**src/rtl/irq_priority_arbiter_pkg.sv**
```systemverilog
// Shared types and helpers for the interrupt priority arbiter.
// Holds the acknowledge FSM state encoding and the rotating-rank function.
package irq_arbiter_pkg;

  typedef enum logic {
    ST_IDLE = 1'b0,
    ST_ACK1 = 1'b1
  } state_t;

  // Rank 0 is the highest priority; the level just above the lowest-priority pointer wins.
  function automatic int rank(input int level, input int lp, input int n);
    return (level - lp - 1 + n) % n;
  endfunction

endpackage

```
**src/rtl/irq_priority_arbiter_if.sv**
```systemverilog
// Request/acknowledge/EOI bundle between the controller bus logic and the arbiter.
// master = register/bus side, slave = arbiter.
interface irq_priority_arbiter_if #(
  parameter int N_IRQ = 8
) ();
  localparam int ID_W = $clog2(N_IRQ);

  logic [N_IRQ-1:0] irr;
  logic [N_IRQ-1:0] imr;
  logic             inta;
  logic             eoi_valid;
  logic             eoi_specific;
  logic [ID_W-1:0]  eoi_level;
  logic             eoi_rotate;
  logic             setprio_valid;
  logic             aeoi;
  logic             aeoi_rotate;
  logic             int_req;
  logic [N_IRQ-1:0] isr;
  logic             vec_valid;
  logic [ID_W-1:0]  vec_id;
  logic             spurious;

  modport master (
    output irr, imr, inta, eoi_valid, eoi_specific, eoi_level, eoi_rotate,
           setprio_valid, aeoi, aeoi_rotate,
    input  int_req, isr, vec_valid, vec_id, spurious
  );

  modport slave (
    input  irr, imr, inta, eoi_valid, eoi_specific, eoi_level, eoi_rotate,
           setprio_valid, aeoi, aeoi_rotate,
    output int_req, isr, vec_valid, vec_id, spurious
  );
endinterface

```
**src/rtl/irq_priority_arbiter_enc.sv**
```systemverilog
// Rotating priority encoder: returns the lowest-rank set bit of vec relative to
// the lowest-priority pointer lp.
module rot_prio_enc
  import irq_arbiter_pkg::*;
#(
  parameter int N_IRQ = 8,
  parameter int ID_W  = $clog2(N_IRQ)
) (
  input  logic [N_IRQ-1:0] vec,
  input  logic [ID_W-1:0]  lp,
  output logic             found,
  output logic [ID_W-1:0]  idx
);

  logic [ID_W-1:0] rank_of [N_IRQ];

  generate
    for (genvar gi = 0; gi < N_IRQ; gi++) begin : g_rank
      assign rank_of[gi] = ID_W'(rank(gi, int'(lp), N_IRQ));
    end
  endgenerate

  logic [ID_W-1:0] best_rank;

  always_comb begin
    found     = 1'b0;
    idx       = '0;
    best_rank = '0;
    for (int i = 0; i < N_IRQ; i++) begin
      if (vec[i] && (!found || rank_of[i] < best_rank)) begin
        found     = 1'b1;
        best_rank = rank_of[i];
        idx       = ID_W'(i);
      end
    end
  end

endmodule

```
**src/rtl/irq_priority_arbiter.sv**
```systemverilog
// Priority resolver, two-pulse INTA sequencer and ISR/EOI tracker.
// Define IRQ_ARB_AEOI_EN to enable automatic EOI on the second INTA.
module irq_priority_arbiter
  import irq_arbiter_pkg::*;
#(
  parameter int N_IRQ = 8,
  localparam int ID_W = $clog2(N_IRQ)
) (
  input  logic clk,
  input  logic reset,
  irq_priority_arbiter_if.slave bus
);

  state_t           state_reg, state_next;
  logic [ID_W-1:0]  lp_reg, lp_next;
  logic [N_IRQ-1:0] isr_reg, isr_next, isr_set, isr_clr;
  logic             int_req_reg, int_req_next;
  logic             vec_valid_reg, vec_valid_next;
  logic [ID_W-1:0]  vec_id_reg, vec_id_next;
  logic             spurious_reg, spurious_next;
  logic [ID_W-1:0]  ack_id_reg, ack_id_next;
  logic             spur_pend_reg, spur_pend_next;

  logic             cand_found, nest_found, req_en, lvl_ok;
  logic [ID_W-1:0]  cand_idx, nest_idx;

  rot_prio_enc #(.N_IRQ(N_IRQ), .ID_W(ID_W)) u_cand (
    .vec(bus.irr & ~bus.imr), .lp(lp_reg), .found(cand_found), .idx(cand_idx)
  );

  rot_prio_enc #(.N_IRQ(N_IRQ), .ID_W(ID_W)) u_nest (
    .vec(isr_reg), .lp(lp_reg), .found(nest_found), .idx(nest_idx)
  );

  // Fully nested: only a strictly higher-priority request may interrupt service.
  assign req_en = cand_found &&
                  (!nest_found ||
                   rank(int'(cand_idx), int'(lp_reg), N_IRQ) < rank(int'(nest_idx), int'(lp_reg), N_IRQ));
  assign lvl_ok = int'(bus.eoi_level) < N_IRQ;

`ifndef IRQ_ARB_AEOI_EN
  logic unused_aeoi;
  assign unused_aeoi = bus.aeoi | bus.aeoi_rotate;
`endif

  always_comb begin
    state_next     = state_reg;
    lp_next        = lp_reg;
    isr_set        = '0;
    isr_clr        = '0;
    int_req_next   = 1'b0;
    vec_valid_next = 1'b0;
    vec_id_next    = vec_id_reg;
    spurious_next  = 1'b0;
    ack_id_next    = ack_id_reg;
    spur_pend_next = spur_pend_reg;

    if (bus.eoi_valid) begin
      if (bus.eoi_specific) begin
        if (lvl_ok) begin
          isr_clr[bus.eoi_level] = 1'b1;
          if (bus.eoi_rotate) lp_next = bus.eoi_level;
        end
      end else if (nest_found) begin
        isr_clr[nest_idx] = 1'b1;
        if (bus.eoi_rotate) lp_next = nest_idx;
      end
    end

    case (state_reg)
      ST_IDLE: begin
        if (bus.inta) begin
          state_next = ST_ACK1;
          if (cand_found) begin
            isr_set[cand_idx] = 1'b1;
            ack_id_next       = cand_idx;
            spur_pend_next    = 1'b0;
          end else begin
            ack_id_next    = ID_W'(N_IRQ - 1);
            spur_pend_next = 1'b1;
          end
        end else begin
          int_req_next = req_en;
        end
      end
      ST_ACK1: begin
        if (bus.inta) begin
          state_next     = ST_IDLE;
          vec_valid_next = 1'b1;
          vec_id_next    = ack_id_reg;
          spurious_next  = spur_pend_reg;
`ifdef IRQ_ARB_AEOI_EN
          if (bus.aeoi && !spur_pend_reg) begin
            isr_clr[ack_id_reg] = 1'b1;
            if (bus.aeoi_rotate) lp_next = ack_id_reg;
          end
`endif
        end
      end
      default: state_next = ST_IDLE;
    endcase

    if (bus.setprio_valid && lvl_ok) lp_next = bus.eoi_level;

    // A set from the first INTA overrides a same-cycle clear of that bit.
    isr_next = (isr_reg & ~isr_clr) | isr_set;
  end

  always_ff @(posedge clk or posedge reset) begin
    if (reset) begin
      state_reg     <= ST_IDLE;
      lp_reg        <= ID_W'(N_IRQ - 1);
      isr_reg       <= '0;
      int_req_reg   <= 1'b0;
      vec_valid_reg <= 1'b0;
      vec_id_reg    <= '0;
      spurious_reg  <= 1'b0;
      ack_id_reg    <= '0;
      spur_pend_reg <= 1'b0;
    end else begin
      state_reg     <= state_next;
      lp_reg        <= lp_next;
      isr_reg       <= isr_next;
      int_req_reg   <= int_req_next;
      vec_valid_reg <= vec_valid_next;
      vec_id_reg    <= vec_id_next;
      spurious_reg  <= spurious_next;
      ack_id_reg    <= ack_id_next;
      spur_pend_reg <= spur_pend_next;
    end
  end

  assign bus.int_req   = int_req_reg;
  assign bus.isr       = isr_reg;
  assign bus.vec_valid = vec_valid_reg;
  assign bus.vec_id    = vec_id_reg;
  assign bus.spurious  = spurious_reg;

endmodule

```
**src/flat_wrapper.sv**
```systemverilog
// flat-port wrapper written by rule: the top's interface ports become plain ports
module irq_priority_arbiter_flat import irq_arbiter_pkg::*;
#(
  parameter int N_IRQ = 8,
  localparam int ID_W = $clog2(N_IRQ)
)
  (clk, reset, bus_irr, bus_imr, bus_inta, bus_eoi_valid, bus_eoi_specific, bus_eoi_level, bus_eoi_rotate, bus_setprio_valid, bus_aeoi, bus_aeoi_rotate, bus_int_req, bus_isr, bus_vec_valid, bus_vec_id, bus_spurious);
  irq_priority_arbiter_if #(.N_IRQ(N_IRQ)) bus_i ();
  input  logic clk;
  input  logic reset;
  input wire logic [$bits(bus_i.irr)-1:0] bus_irr;
  input wire logic [$bits(bus_i.imr)-1:0] bus_imr;
  input wire logic [$bits(bus_i.inta)-1:0] bus_inta;
  input wire logic [$bits(bus_i.eoi_valid)-1:0] bus_eoi_valid;
  input wire logic [$bits(bus_i.eoi_specific)-1:0] bus_eoi_specific;
  input wire logic [$bits(bus_i.eoi_level)-1:0] bus_eoi_level;
  input wire logic [$bits(bus_i.eoi_rotate)-1:0] bus_eoi_rotate;
  input wire logic [$bits(bus_i.setprio_valid)-1:0] bus_setprio_valid;
  input wire logic [$bits(bus_i.aeoi)-1:0] bus_aeoi;
  input wire logic [$bits(bus_i.aeoi_rotate)-1:0] bus_aeoi_rotate;
  output wire logic [$bits(bus_i.int_req)-1:0] bus_int_req;
  output wire logic [$bits(bus_i.isr)-1:0] bus_isr;
  output wire logic [$bits(bus_i.vec_valid)-1:0] bus_vec_valid;
  output wire logic [$bits(bus_i.vec_id)-1:0] bus_vec_id;
  output wire logic [$bits(bus_i.spurious)-1:0] bus_spurious;
  assign bus_i.irr = bus_irr;
  assign bus_i.imr = bus_imr;
  assign bus_i.inta = bus_inta;
  assign bus_i.eoi_valid = bus_eoi_valid;
  assign bus_i.eoi_specific = bus_eoi_specific;
  assign bus_i.eoi_level = bus_eoi_level;
  assign bus_i.eoi_rotate = bus_eoi_rotate;
  assign bus_i.setprio_valid = bus_setprio_valid;
  assign bus_i.aeoi = bus_aeoi;
  assign bus_i.aeoi_rotate = bus_aeoi_rotate;
  assign bus_int_req = bus_i.int_req;
  assign bus_isr = bus_i.isr;
  assign bus_vec_valid = bus_i.vec_valid;
  assign bus_vec_id = bus_i.vec_id;
  assign bus_spurious = bus_i.spurious;
  irq_priority_arbiter #(.N_IRQ(N_IRQ)) u_core (.clk(clk), .reset(reset), .bus(bus_i));
endmodule
```
**config.mk**
```make
export PLATFORM = ihp-sg13g2
export DESIGN_NAME = irq_priority_arbiter_flat
export DESIGN_NICKNAME = d
export VERILOG_FILES = /design/src/rtl/irq_priority_arbiter_pkg.sv /design/src/rtl/irq_priority_arbiter_if.sv /design/src/rtl/irq_priority_arbiter_enc.sv /design/src/rtl/irq_priority_arbiter.sv /design/src/flat_wrapper.sv
export SDC_FILE = /design/constraint.sdc
export NUM_CORES = 1
export LEC_CHECK = 0
export BUFFER_PORTS_ARGS = -buffer_cell sg13g2_buf_2
export CORE_UTILIZATION = 62
export CTS_CLUSTER_SIZE = 4
export DETAILED_ROUTE_END_ITERATION = 8
export PLACE_DENSITY_LB_ADDON = 0.25
export SLEW_MARGIN = 5
export SYNTH_ARGS = -nofsm -noshare
export SYNTH_HDL_FRONTEND = slang
export SYNTH_SLANG_ARGS = --single-unit
```
**constraint.sdc**
```tcl
create_clock -name clk -period 2.9 [get_ports clk]
set_clock_uncertainty 0.05 [all_clocks]
set_input_delay 0.29 -clock clk [delete_from_list [all_inputs] [get_ports clk]]
set_output_delay 0.29 -clock clk [all_outputs]
set_load 0.05 [all_outputs]
```
==> results of run 1 <==
-- layer usage --
metal	vias to the layer above	track usage [%]
Metal1	2028	-
Metal2	1992	29.3
Metal3	320	17.7
Metal4	2	0.215
Metal5	-	0
-- report_power, final --
part / switching, mW / internal, mW
combinational: 1.41 / 0.862
sequential: 0.0922 / 0.585
clock: 0.0633 / 0.0655
-- synth_stat cells --
library cell | number | area (um2)
o21ai_1 | 71 | 644
nor2_1 | 45 | 327
a21oi_1 | 44 | 399
nand2_1 | 36 | 261
a221oi_1 | 25 | 363
nand3_1 | 24 | 218
dfrbpq_1 | 22 | 1080
nand2b_1 | 21 | 191
a22oi_1 | 20 | 217
buf_1 | 19 | 138
nor2b_1 | 17 | 154
a21o_1 | 16 | 203
and2_1 | 16 | 145
buf_2 | 15 | 136
nor4_1 | 15 | 163
inv_1 | 14 | 76.2
or2_1 | 14 | 127
nor3_1 | 12 | 109
mux2_1 | 7 | 127
nand4_1 | 7 | 76.2
and3_1 | 5 | 63.5
buf_4 | 5 | 72.6
buf_8 | 5 | 118
or4_1 | 4 | 58.1
xnor2_1 | 4 | 58.1
nand3b_1 | 3 | 38.1
nor2_2 | 3 | 32.7
xor2_1 | 3 | 43.5
a21oi_2 | 2 | 29.0
and4_1 | 2 | 29.0
buf_16 | 2 | 90.7
nor2b_2 | 2 | 25.4
nor3_2 | 2 | 32.7
inv_2 | 1 | 7.26
nand2_2 | 1 | 10.9
nor4_2 | 1 | 21.8
or3_1 | 1 | 12.7
-- path summary, 6_finish.rpt --
path	start	endpoint	slack, ns
worst max-delay path	u_core.lp_reg[2]	u_core.bus.int_req	0.09
worst max register to register	u_core.lp_reg[2]	u_core.bus.int_req	0.09
worst min register to register	u_core.spur_pend_reg	u_core.bus.spurious	0.23
max in group asynchronous	reset	u_core.ack_id_reg[2]	2.10
worst min-delay path	bus_inta	u_core.state_reg	0.23
min in group asynchronous	reset	u_core.bus.spurious	0.41
-- kinds of logic (layout without fill, tap and decap cells) --
family,after synthesis,count (layout)
mux,7,7
buf+inv,61,151
simple gates,231,231
xor+xnor,7,7
flops,22,22
compound gates,178,178
-- per-stage QoR --
step           instances  hold slack [ns]  total power, mW  util [%]  setup slack (ns)
2_1_floorplan        506            0.205             2.31         -             0.277
3_3_place_gp         561            0.216             2.70      67.7             0.187
3_5_place_dp         561            0.220             2.76      67.7            0.0912
4_1_cts              568            0.226             2.90      68.6            0.0810
5_1_grt              596            0.217             3.30      71.4           -0.0508
6_report             596            0.226             3.08      71.4            0.0881
-- worst reg2reg max path, delay by kind of cell (launching register included) --
family,cells,stage delay (ns)
AND/OR/NAND/NOR,7,0.93
AO/OA/AOI/OAI,6,0.86
buffers and inverters,5,0.59
flip-flops,1,0.24
-- area by class of cell --
type	instances	area (um2)	area share, %
multi-input cells	423	4210	64.4
flip-flops and latches	22	1090	16.6
repair buffers	129	1080	16.4
inverters	15	83.5	1.28
clock buffers	5	72.6	1.11
clock inverters	2	10.9	0.166
-- what timing repair did --
| action | CTS | global route |
|---|---|---|
| resized for setup | 0 | 13 |
| setup buffers | 0 | 28 |
| setup endpoints to repair | 0 | 10 |
| hold buffers | 0 | 0 |
==> run metrics, run 1 <==
Avg Cell Area, Syn 11.7 um2; R2R cell count 18; max-fanout violation count 0; num ports 42; post-synthesis sequential area ratio 18.3%; Worst Max-Slew Pin Slew 0.424 ns; Final Hold Fails 0; Skew-Pair Late Insertion Delay 0.19 ns; Initial Util 64.4%; #FFs+latches synth 22; final-report max-slew violation count 0; first-pass GRT wire length 23800 um; clock tree from TritonCTS built; relative slew slack 83.1%; DIE HEIGHT 133 um; Most common cell on crit path buf_1; Worst Path Arrival 2.83 ns; antenna-violating nets left 0; largest net degree at the start of global routing 9; Overflow after GRT 0; HP Class in -> reg; Synth-to-Final Area Change 11.0%; commonest cells after routing, fill and taps aside 79 x buf_1, 71 x o21ai_1, 46 x buf_2, 45 x nor2_1, 44 x a21oi_1; antenna fix cells 0; Peak VDD IR 8.81 mV; DIE AREA 17600 um2; Synth cell types 37; clock slew seen by the registers of the worst setup and hold paths 0.04 ns; post-synthesis instance area 5900 um2; max cap viols 0; via/cell ratio 7.29; Top Metal Used Metal5; DR WL Metal3 6580 um; routability cong. 0.517; via count 4342; max FFs per register 8; die width 133 um; layout cell share with drive strength beyond 1 12.8%; Inserted Clock Buffers 5; vias in the first global route 3925; # rows 25; CP startpoint kind flop; Worst setup EP type flop; DR iter-0 viols 529; Crit path depth 18; core area 9160 um2; fin crit share 97.0%; number of antenna violations at the first check in global routing 0; Setup TNS 0 ns; most common cell after layout, fill and taps aside buf_1; final setup vio count 0; Synth Instances 506; critical path's slowest cell dfrbpq_2; Fillers 493; CP max stage delay 0.24 ns; Max FO, Critical Path 8; DR WL Metal4 1620 um; GR Util All Layers 11.4%; WL/cell 25.4 um; fmax 0.356 GHz; crit path time final 2.81 ns; Post-layout nets 624; XOR/XNOR Fraction of Synth Area 1.72%; WL Metal2 6950 um; hpwl dp 11900 um; CP bufs+invs 5; drc violations 0; LEAKAGE 192 nW; critical path type reg -> reg; IO buf count 39; mux cell area share after synthesis 2.15%; Sink Count 22; count of warnings emitted by yosys 1; status complete, no violations; Pwr Density 471 nW/um2; routed wire length 15200 um; critical-path cell list buf_1, buf_2, buf_1, nor2_1, o21ai_1, nand3_1, buf_1, or4_1, o21ai_1, nand3_1, a221oi_1, a21oi_2, buf_1, and2_2, nand3_1, nand4_1, a221oi_1, o21ai_1; Tapcells 0; Placed Area 6200 um2; router iterations before antenna repair 5; CTS root buf buf_4; H-Tree Level Count 2; post-synthesis simple-gate area fraction 35.5%; largest family of logic cells by synthesized area simple AND/OR/NAND/NOR gates; clk buf depth 2; WHS Path Cells 2; syn nets 534; design area 6540 um2; post-synthesis compound-gate area fraction 31.5%; cell family with most CP delay simple AND/OR/NAND/NOR gates; Worst Path Required 2.92 ns
Power figures use the tool's default switching activity.
==> run 2, diff against run 1 <==
--- a/config.mk
+++ b/config.mk
@@ -9,8 +9,8 @@
 export CORE_UTILIZATION = 62
 export CTS_CLUSTER_SIZE = 4
 export DETAILED_ROUTE_END_ITERATION = 8
+export GPL_TIMING_DRIVEN = 0
 export PLACE_DENSITY_LB_ADDON = 0.25
-export SLEW_MARGIN = 5
 export SYNTH_ARGS = -nofsm -noshare
 export SYNTH_HDL_FRONTEND = slang
 export SYNTH_SLANG_ARGS = --single-unit
==> run 2 against run 1 <==
Wire length rose by 16%. Fmax shrank 0.82%. Final area up 12%. Global-route usage rose by 1.2 points. Critical path depth up 4. Critical endpoint unchanged. Register-to-register slack worse by 0.02 ns. Combinational power rose by 24%. Clock-buffer cell count stayed put.
==> run metrics, run 2 (synthesis results as in run 1) <==
CP startpoint kind flop (unchanged); Worst Path Required 2.91 ns (was 2.92 ns); via count 4801 (was 4342); antenna-violating nets left 0 (unchanged); critical path's slowest cell a221oi_1 (was dfrbpq_2); HP Class reg -> reg (was in -> reg); CP max stage delay 0.24 ns (about the same); die width 133 um (unchanged); IO buf count 38 (was 39); Synth-to-Final Area Change 24.2% (was 11.0%); DR WL Metal4 3090 um (was 1620 um); num ports 42 (unchanged); WL Metal2 7400 um (was 6950 um); Initial Util 64.4% (unchanged); DIE AREA 17600 um2 (unchanged); LEAKAGE 169 nW (was 192 nW); fmax 0.353 GHz (was 0.356 GHz); Skew-Pair Late Insertion Delay 0.19 ns (about the same); clock slew seen by the registers of the worst setup and hold paths 0.05 ns (was 0.04 ns); WL/cell 27.2 um (was 25.4 um); clk buf depth 2 (unchanged); CTS root buf buf_4 (unchanged); DIE HEIGHT 133 um (unchanged); max-fanout violation count 0 (unchanged); crit path time final 2.84 ns (was 2.81 ns); hpwl dp 12400 um (was 11900 um); final-report max-slew violation count 0 (unchanged); CP bufs+invs 9 (was 5); Place WS -0.291 ns (was 0.0912 ns); power consumption 3.58 mW (was 3.08 mW); number of antenna violations at the first check in global routing 0 (unchanged); largest net degree at the start of global routing 9 (unchanged); Tapcells 0 (unchanged); most common cell after layout, fill and taps aside buf_1 (unchanged); router iterations before antenna repair 5 (unchanged); Pwr Density 489 nW/um2 (was 471 nW/um2); Most common cell on crit path buf_1 (unchanged); via/cell ratio 7.39 (was 7.29); H-Tree Level Count 2 (unchanged); final setup vio count 0 (unchanged); routed wire length 17700 um (was 15200 um); Final Util 79.9% (was 71.4%); Inserted Clock Buffers 5 (unchanged); Worst Path Arrival 2.84 ns (was 2.83 ns); Overflow after GRT 0 (unchanged); clock tree from TritonCTS built (unchanged); worst hold margin 0.234 ns (was 0.226 ns); DR iter-0 viols 597 (was 529); layout cell share with drive strength beyond 1 20.0% (was 12.8%); Post-layout nets 678 (was 624); Worst Max-Slew Pin Slew 0.504 ns (was 0.424 ns); # rows 25 (unchanged); cell family with most CP delay compound AO/OA/AOI/OAI gates (was simple AND/OR/NAND/NOR gates); critical-path cell list buf_8, buf_4, buf_8, buf_4, and2_2, nand3_1, nand3_1, a221oi_1, o21ai_1, a221oi_1, buf_1, buf_1, buf_1, buf_1, buf_1, nor3_1, a21o_1, and4_1, nor3_2, nor2b_1, or4_1, o21ai_1 (was buf_1, buf_2, buf_1, nor2_1, o21ai_1, nand3_1, buf_1, or4_1, o21ai_1, nand3_1, a221oi_1, a21oi_2, buf_1, and2_2, nand3_1, nand4_1, a221oi_1, o21ai_1); routability cong. 0.509 (was 0.517); DP Cell Count 575 (was 561); antenna fix cells 0 (unchanged); max FFs per register 8 (unchanged); Peak VDD IR 8.21 mV (was 8.81 mV); Hold Buf Count CTS 0 (unchanged); Final Non-Filler Cells 650 (was 596); Final WS setup 0.0649 ns (was 0.0881 ns); Max FO, Critical Path 8 (unchanged); relative slew slack 79.9% (was 83.1%); drc violations 0 (unchanged); core area 9160 um2 (unchanged); critical path type reg -> reg (unchanged); fin crit share 97.8% (was 97.0%); commonest cells after routing, fill and taps aside 91 x buf_1, 71 x o21ai_1, 65 x buf_2, 44 x nor2_1, 41 x a21oi_1 (was 79 x buf_1, 71 x o21ai_1, 46 x buf_2, 45 x nor2_1, 44 x a21oi_1); GR Util All Layers 12.6% (was 11.4%); Final Hold Fails 0 (unchanged); first-pass GRT wire length 26100 um (was 23800 um); DR WL Metal3 7040 um (was 6580 um); R2R setup slack 0.06 ns (was 0.09 ns); Sink Count 22 (unchanged); status complete, no violations (unchanged); max cap viols 0 (unchanged); vias in the first global route 4260 (was 3925); Worst setup EP type flop (unchanged)
run 2: timing repair:
item	CTS	global route
hold endpoints to repair	0	0
resized for setup	18	47
pin swaps	18	30
setup buffers	32	40
setup endpoints to repair	9	11
run 2: worst register-to-register path: cells and delay by family (launching register included):
family	cells	stage delay, ns
buffers and inverters	9	0.74
AO/OA/AOI/OAI	5	0.89
flip-flops	1	0.19
AND/OR/NAND/NOR	8	0.83
run 2: through the flow:
step / instance area, um2 / TNS [ns]
after floorplan: 5900 / 0
after global placement: 6240 / 0
after detailed placement: 6470 / -1.46
after CTS: 6860 / 0
after global routing: 7320 / -0.269
final: 7320 / 0
run 2: path summary, 6_finish.rpt:
kind | start | endpoint | depth (start not counted)
max in group asynchronous | reset | u_core.bus.vec_id[0] | 4
min in group asynchronous | reset | u_core.lp_reg[1] | 3
worst min-delay path | u_core.spur_pend_reg | u_core.bus.spurious | 1
worst min register to register | u_core.spur_pend_reg | u_core.bus.spurious | 1
worst max-delay path | u_core.lp_reg[1] | u_core.bus.int_req | 22
worst max register to register | u_core.lp_reg[1] | u_core.bus.int_req | 22
run 2: metal layers:
| layer | vias to the layer above | GRT usage, % | part of all wire (%) |
|---|---|---|---|
| Metal1 | 2134 | - | - |
| Metal2 | 2151 | 31.4 | 42 |
| Metal3 | 498 | 18.5 | 40 |
| Metal4 | 18 | 2.50 | 18 |
| Metal5 | - | 0.144 | 0.72 |
run 2: final cells by class:
cell class | instances | area (um2)
timing repair buffer | 141 | 1250
multi-input combinational | 423 | 4280
buffer | 42 | 533
clock buffer | 5 | 72.6
inverter | 15 | 87.1
fill | 402 | 1840
clock inverter | 2 | 10.9
sequential | 22 | 1090
run 2: report_power, final:
group | internal [mW] | switching [mW] | total [mW]
clock | 0.0656 | 0.0673 | 0.133
combinational | 1.16 | 1.65 | 2.81
sequential | 0.583 | 0.0527 | 0.635
==> run 3, diff against run 2 <==
--- a/config.mk
+++ b/config.mk
@@ -6,7 +6,7 @@
 export NUM_CORES = 1
 export LEC_CHECK = 0
 export BUFFER_PORTS_ARGS = -buffer_cell sg13g2_buf_2
-export CORE_UTILIZATION = 62
+export CORE_UTILIZATION = 60
 export CTS_CLUSTER_SIZE = 4
 export DETAILED_ROUTE_END_ITERATION = 8
 export GPL_TIMING_DRIVEN = 0
==> run 3 against run 2 <==
Sequential power rose by 0.9%. Clock-buffer cell count stayed put. Worst setup slack improved by 0.048 ns. Sequential share of layout area grew 0.069 points. First-iteration DRC count is 9.0% lower. Final cell count shrank 1.8%. Final area shrank 0.30%. Global-route usage decreased by 0.80 points. Non-clock buffer count is 12 lower. Die area is 2.4% higher. Via count is 5.3% lower. Clock power hardly changed. Largest cell class unchanged.
==> run metrics, run 3 (synthesis results as in run 1) <==
status complete, no violations (unchanged); max FFs per register 8 (unchanged); Worst Max-Slew Pin Slew 0.428 ns (was 0.504 ns); die width 134 um (was 133 um); Overflow after GRT 0 (unchanged); clock tree from TritonCTS built (unchanged); via/cell ratio 7.13 (was 7.39); DR iter-0 viols 543 (was 597); WL/cell 26.1 um (was 27.2 um); antenna-violating nets left 0 (unchanged); Pwr Density 481 nW/um2 (was 489 nW/um2); critical-path cell list buf_8, buf_8, buf_8, buf_4, and2_2, nand3_1, nand3_1, a221oi_1, o21ai_1, buf_2, a221oi_1, a221oi_1, buf_1, a21o_1, a21oi_2, a221oi_1, nor2b_1, or4_1, o21ai_1 (was buf_8, buf_4, buf_8, buf_4, and2_2, nand3_1, nand3_1, a221oi_1, o21ai_1, a221oi_1, buf_1, buf_1, buf_1, buf_1, buf_1, nor3_1, a21o_1, and4_1, nor3_2, nor2b_1, or4_1, o21ai_1); router iterations before antenna repair 5 (unchanged); Worst Path Required 2.91 ns (about the same); IO buf count 38 (unchanged); Post-layout nets 666 (was 678); core area 9300 um2 (was 9160 um2); via count 4547 (was 4801); H-Tree Level Count 2 (unchanged); final-report max-slew violation count 0 (unchanged); LEAKAGE 172 nW (was 169 nW); clock slew seen by the registers of the worst setup and hold paths 0.05 ns (about the same); num ports 42 (unchanged); first-pass GRT wire length 24800 um (was 26100 um); drc violations 0 (unchanged); Inserted Clock Buffers 5 (unchanged); crit path time final 2.79 ns (was 2.84 ns); critical path's slowest cell a221oi_1 (unchanged); Hold Buf Count CTS 0 (unchanged); Initial Util 63.4% (was 64.4%); worst hold margin 0.218 ns (was 0.234 ns); Max FO, Critical Path 8 (unchanged); Skew-Pair Late Insertion Delay 0.19 ns (about the same); fin crit share 96.1% (was 97.8%); r2r startpoint u_core.lp_reg[1] (unchanged); clk buf depth 2 (unchanged); routability cong. 0.511 (was 0.509); max cap viols 0 (unchanged); number of antenna violations at the first check in global routing 0 (unchanged); relative slew slack 82.9% (was 79.9%); cell family with most CP delay compound AO/OA/AOI/OAI gates (unchanged); CP max stage delay 0.22 ns (was 0.24 ns); layout cell share with drive strength beyond 1 20.7% (was 20.0%); Worst setup EP type flop (unchanged); vias in the first global route 4070 (was 4260); Worst Path Arrival 2.80 ns (was 2.84 ns); Place WS -0.338 ns (was -0.291 ns); # rows 25 (unchanged); fmax 0.359 GHz (was 0.353 GHz); CTS root buf buf_4 (unchanged); hold_sp bus_inta (was u_core.spur_pend_reg); CP startpoint kind flop (unchanged); commonest cells after routing, fill and taps aside 81 x buf_1, 71 x o21ai_1, 62 x buf_2, 44 x nor2_1, 41 x a21oi_1 (was 91 x buf_1, 71 x o21ai_1, 65 x buf_2, 44 x nor2_1, 41 x a21oi_1); Tapcells 0 (unchanged); Most common cell on crit path a221oi_1 (was buf_1); antenna fix cells 0 (unchanged); largest net degree at the start of global routing 9 (unchanged); Final Util 78.5% (was 79.9%); DIE HEIGHT 134 um (was 133 um); critical path launch point u_core.lp_reg[1] (unchanged); Synth-to-Final Area Change 23.8% (was 24.2%); routed wire length 16700 um (was 17700 um); Final WS setup 0.113 ns (was 0.0649 ns); final setup vio count 0 (unchanged); Final Hold Fails 0 (unchanged); DIE AREA 18000 um2 (was 17600 um2); GR Util All Layers 11.8% (was 12.6%); Sink Count 22 (unchanged); critical path type reg -> reg (unchanged); Peak VDD IR 9.02 mV (was 8.21 mV); HP Class in -> reg (was reg -> reg); max-fanout violation count 0 (unchanged); CP bufs+invs 6 (was 9); most common cell after layout, fill and taps aside buf_1 (unchanged); Fillers 449 (was 402); hpwl dp 12100 um (was 12400 um)
run 3: cell types whose count changed in the layout (fill, tap and decap cells not counted), moves of 2 or more:
cell,delta
inv_2,+2
buf_1,-10
buf_2,-3
buf_4,-4
buf_8,+5
run 3: worst reg2reg max path: stages, from the launching register on:
cell      delay [ns]
dfrbpq_2        0.19
buf_8           0.08
buf_8           0.09
buf_8           0.08
buf_4           0.09
and2_2          0.10
nand3_1         0.06
nand3_1         0.11
a221oi_1        0.22
o21ai_1         0.13
buf_2           0.12
a221oi_1        0.21
a221oi_1        0.18
buf_1           0.12
a21o_1          0.14
a21oi_2         0.15
a221oi_1        0.13
nor2b_1         0.09
or4_1           0.21
o21ai_1         0.10
run 3: cell type report:
cell class	instances	area (um2)	share of cell area, %
inverters	15	85.3	1.17
plain buffers	42	526	7.21
clock inverters	2	10.9	0.149
clock buffers	5	72.6	0.994
repair buffers	129	1220	16.7
flip-flops and latches	22	1090	14.9
multi-input cells	423	4300	58.9
run 3: path summary, 6_finish.rpt:
| kind | cells past startpoint | slack (ns) | end |
|---|---|---|---|
| setup / recovery | 19 | 0.11 | u_core.bus.int_req |
| hold / removal | 2 | 0.22 | u_core.state_reg |
| setup reg to reg | 19 | 0.11 | u_core.bus.int_req |
| hold reg to reg | 1 | 0.23 | u_core.bus.spurious |
| max in group asynchronous | 4 | 2.10 | u_core.bus.isr[0] |
| min in group asynchronous | 3 | 0.41 | u_core.lp_reg[2] |
run 3: timing repair:
| item | CTS | global route |
|---|---|---|
| resized for setup | 19 | 53 |
| endpoints found under the setup margin | 10 | 12 |
| setup buffers | 18 | 42 |
| cloned | 0 | 0 |
| pin swaps | 13 | 38 |
run 3: power by group:
part	internal [mW]	switching, mW	total [mW]
clock	0.0657	0.0707	0.136
sequential	0.584	0.0569	0.641
combinational	1.15	1.59	2.73
total	1.80	1.71	3.51
run 3: layer usage:
metal,track usage [%],wire length [um]
Metal2,29.4,7570
Metal3,18.3,7080
Metal4,0.942,1930
Metal5,0.121,94
run 3: stage by stage:
stage,instance area [um2],setup TNS [ns],std cells,power [mW]
2_1_floorplan,5900,0,506,2.31
3_3_place_gp,6240,0,544,2.75
3_5_place_dp,6470,-1.89,575,2.86
4_1_cts,6760,0,600,3.11
5_1_grt,7300,-0.0425,638,3.73
6_report,7300,0,638,3.51
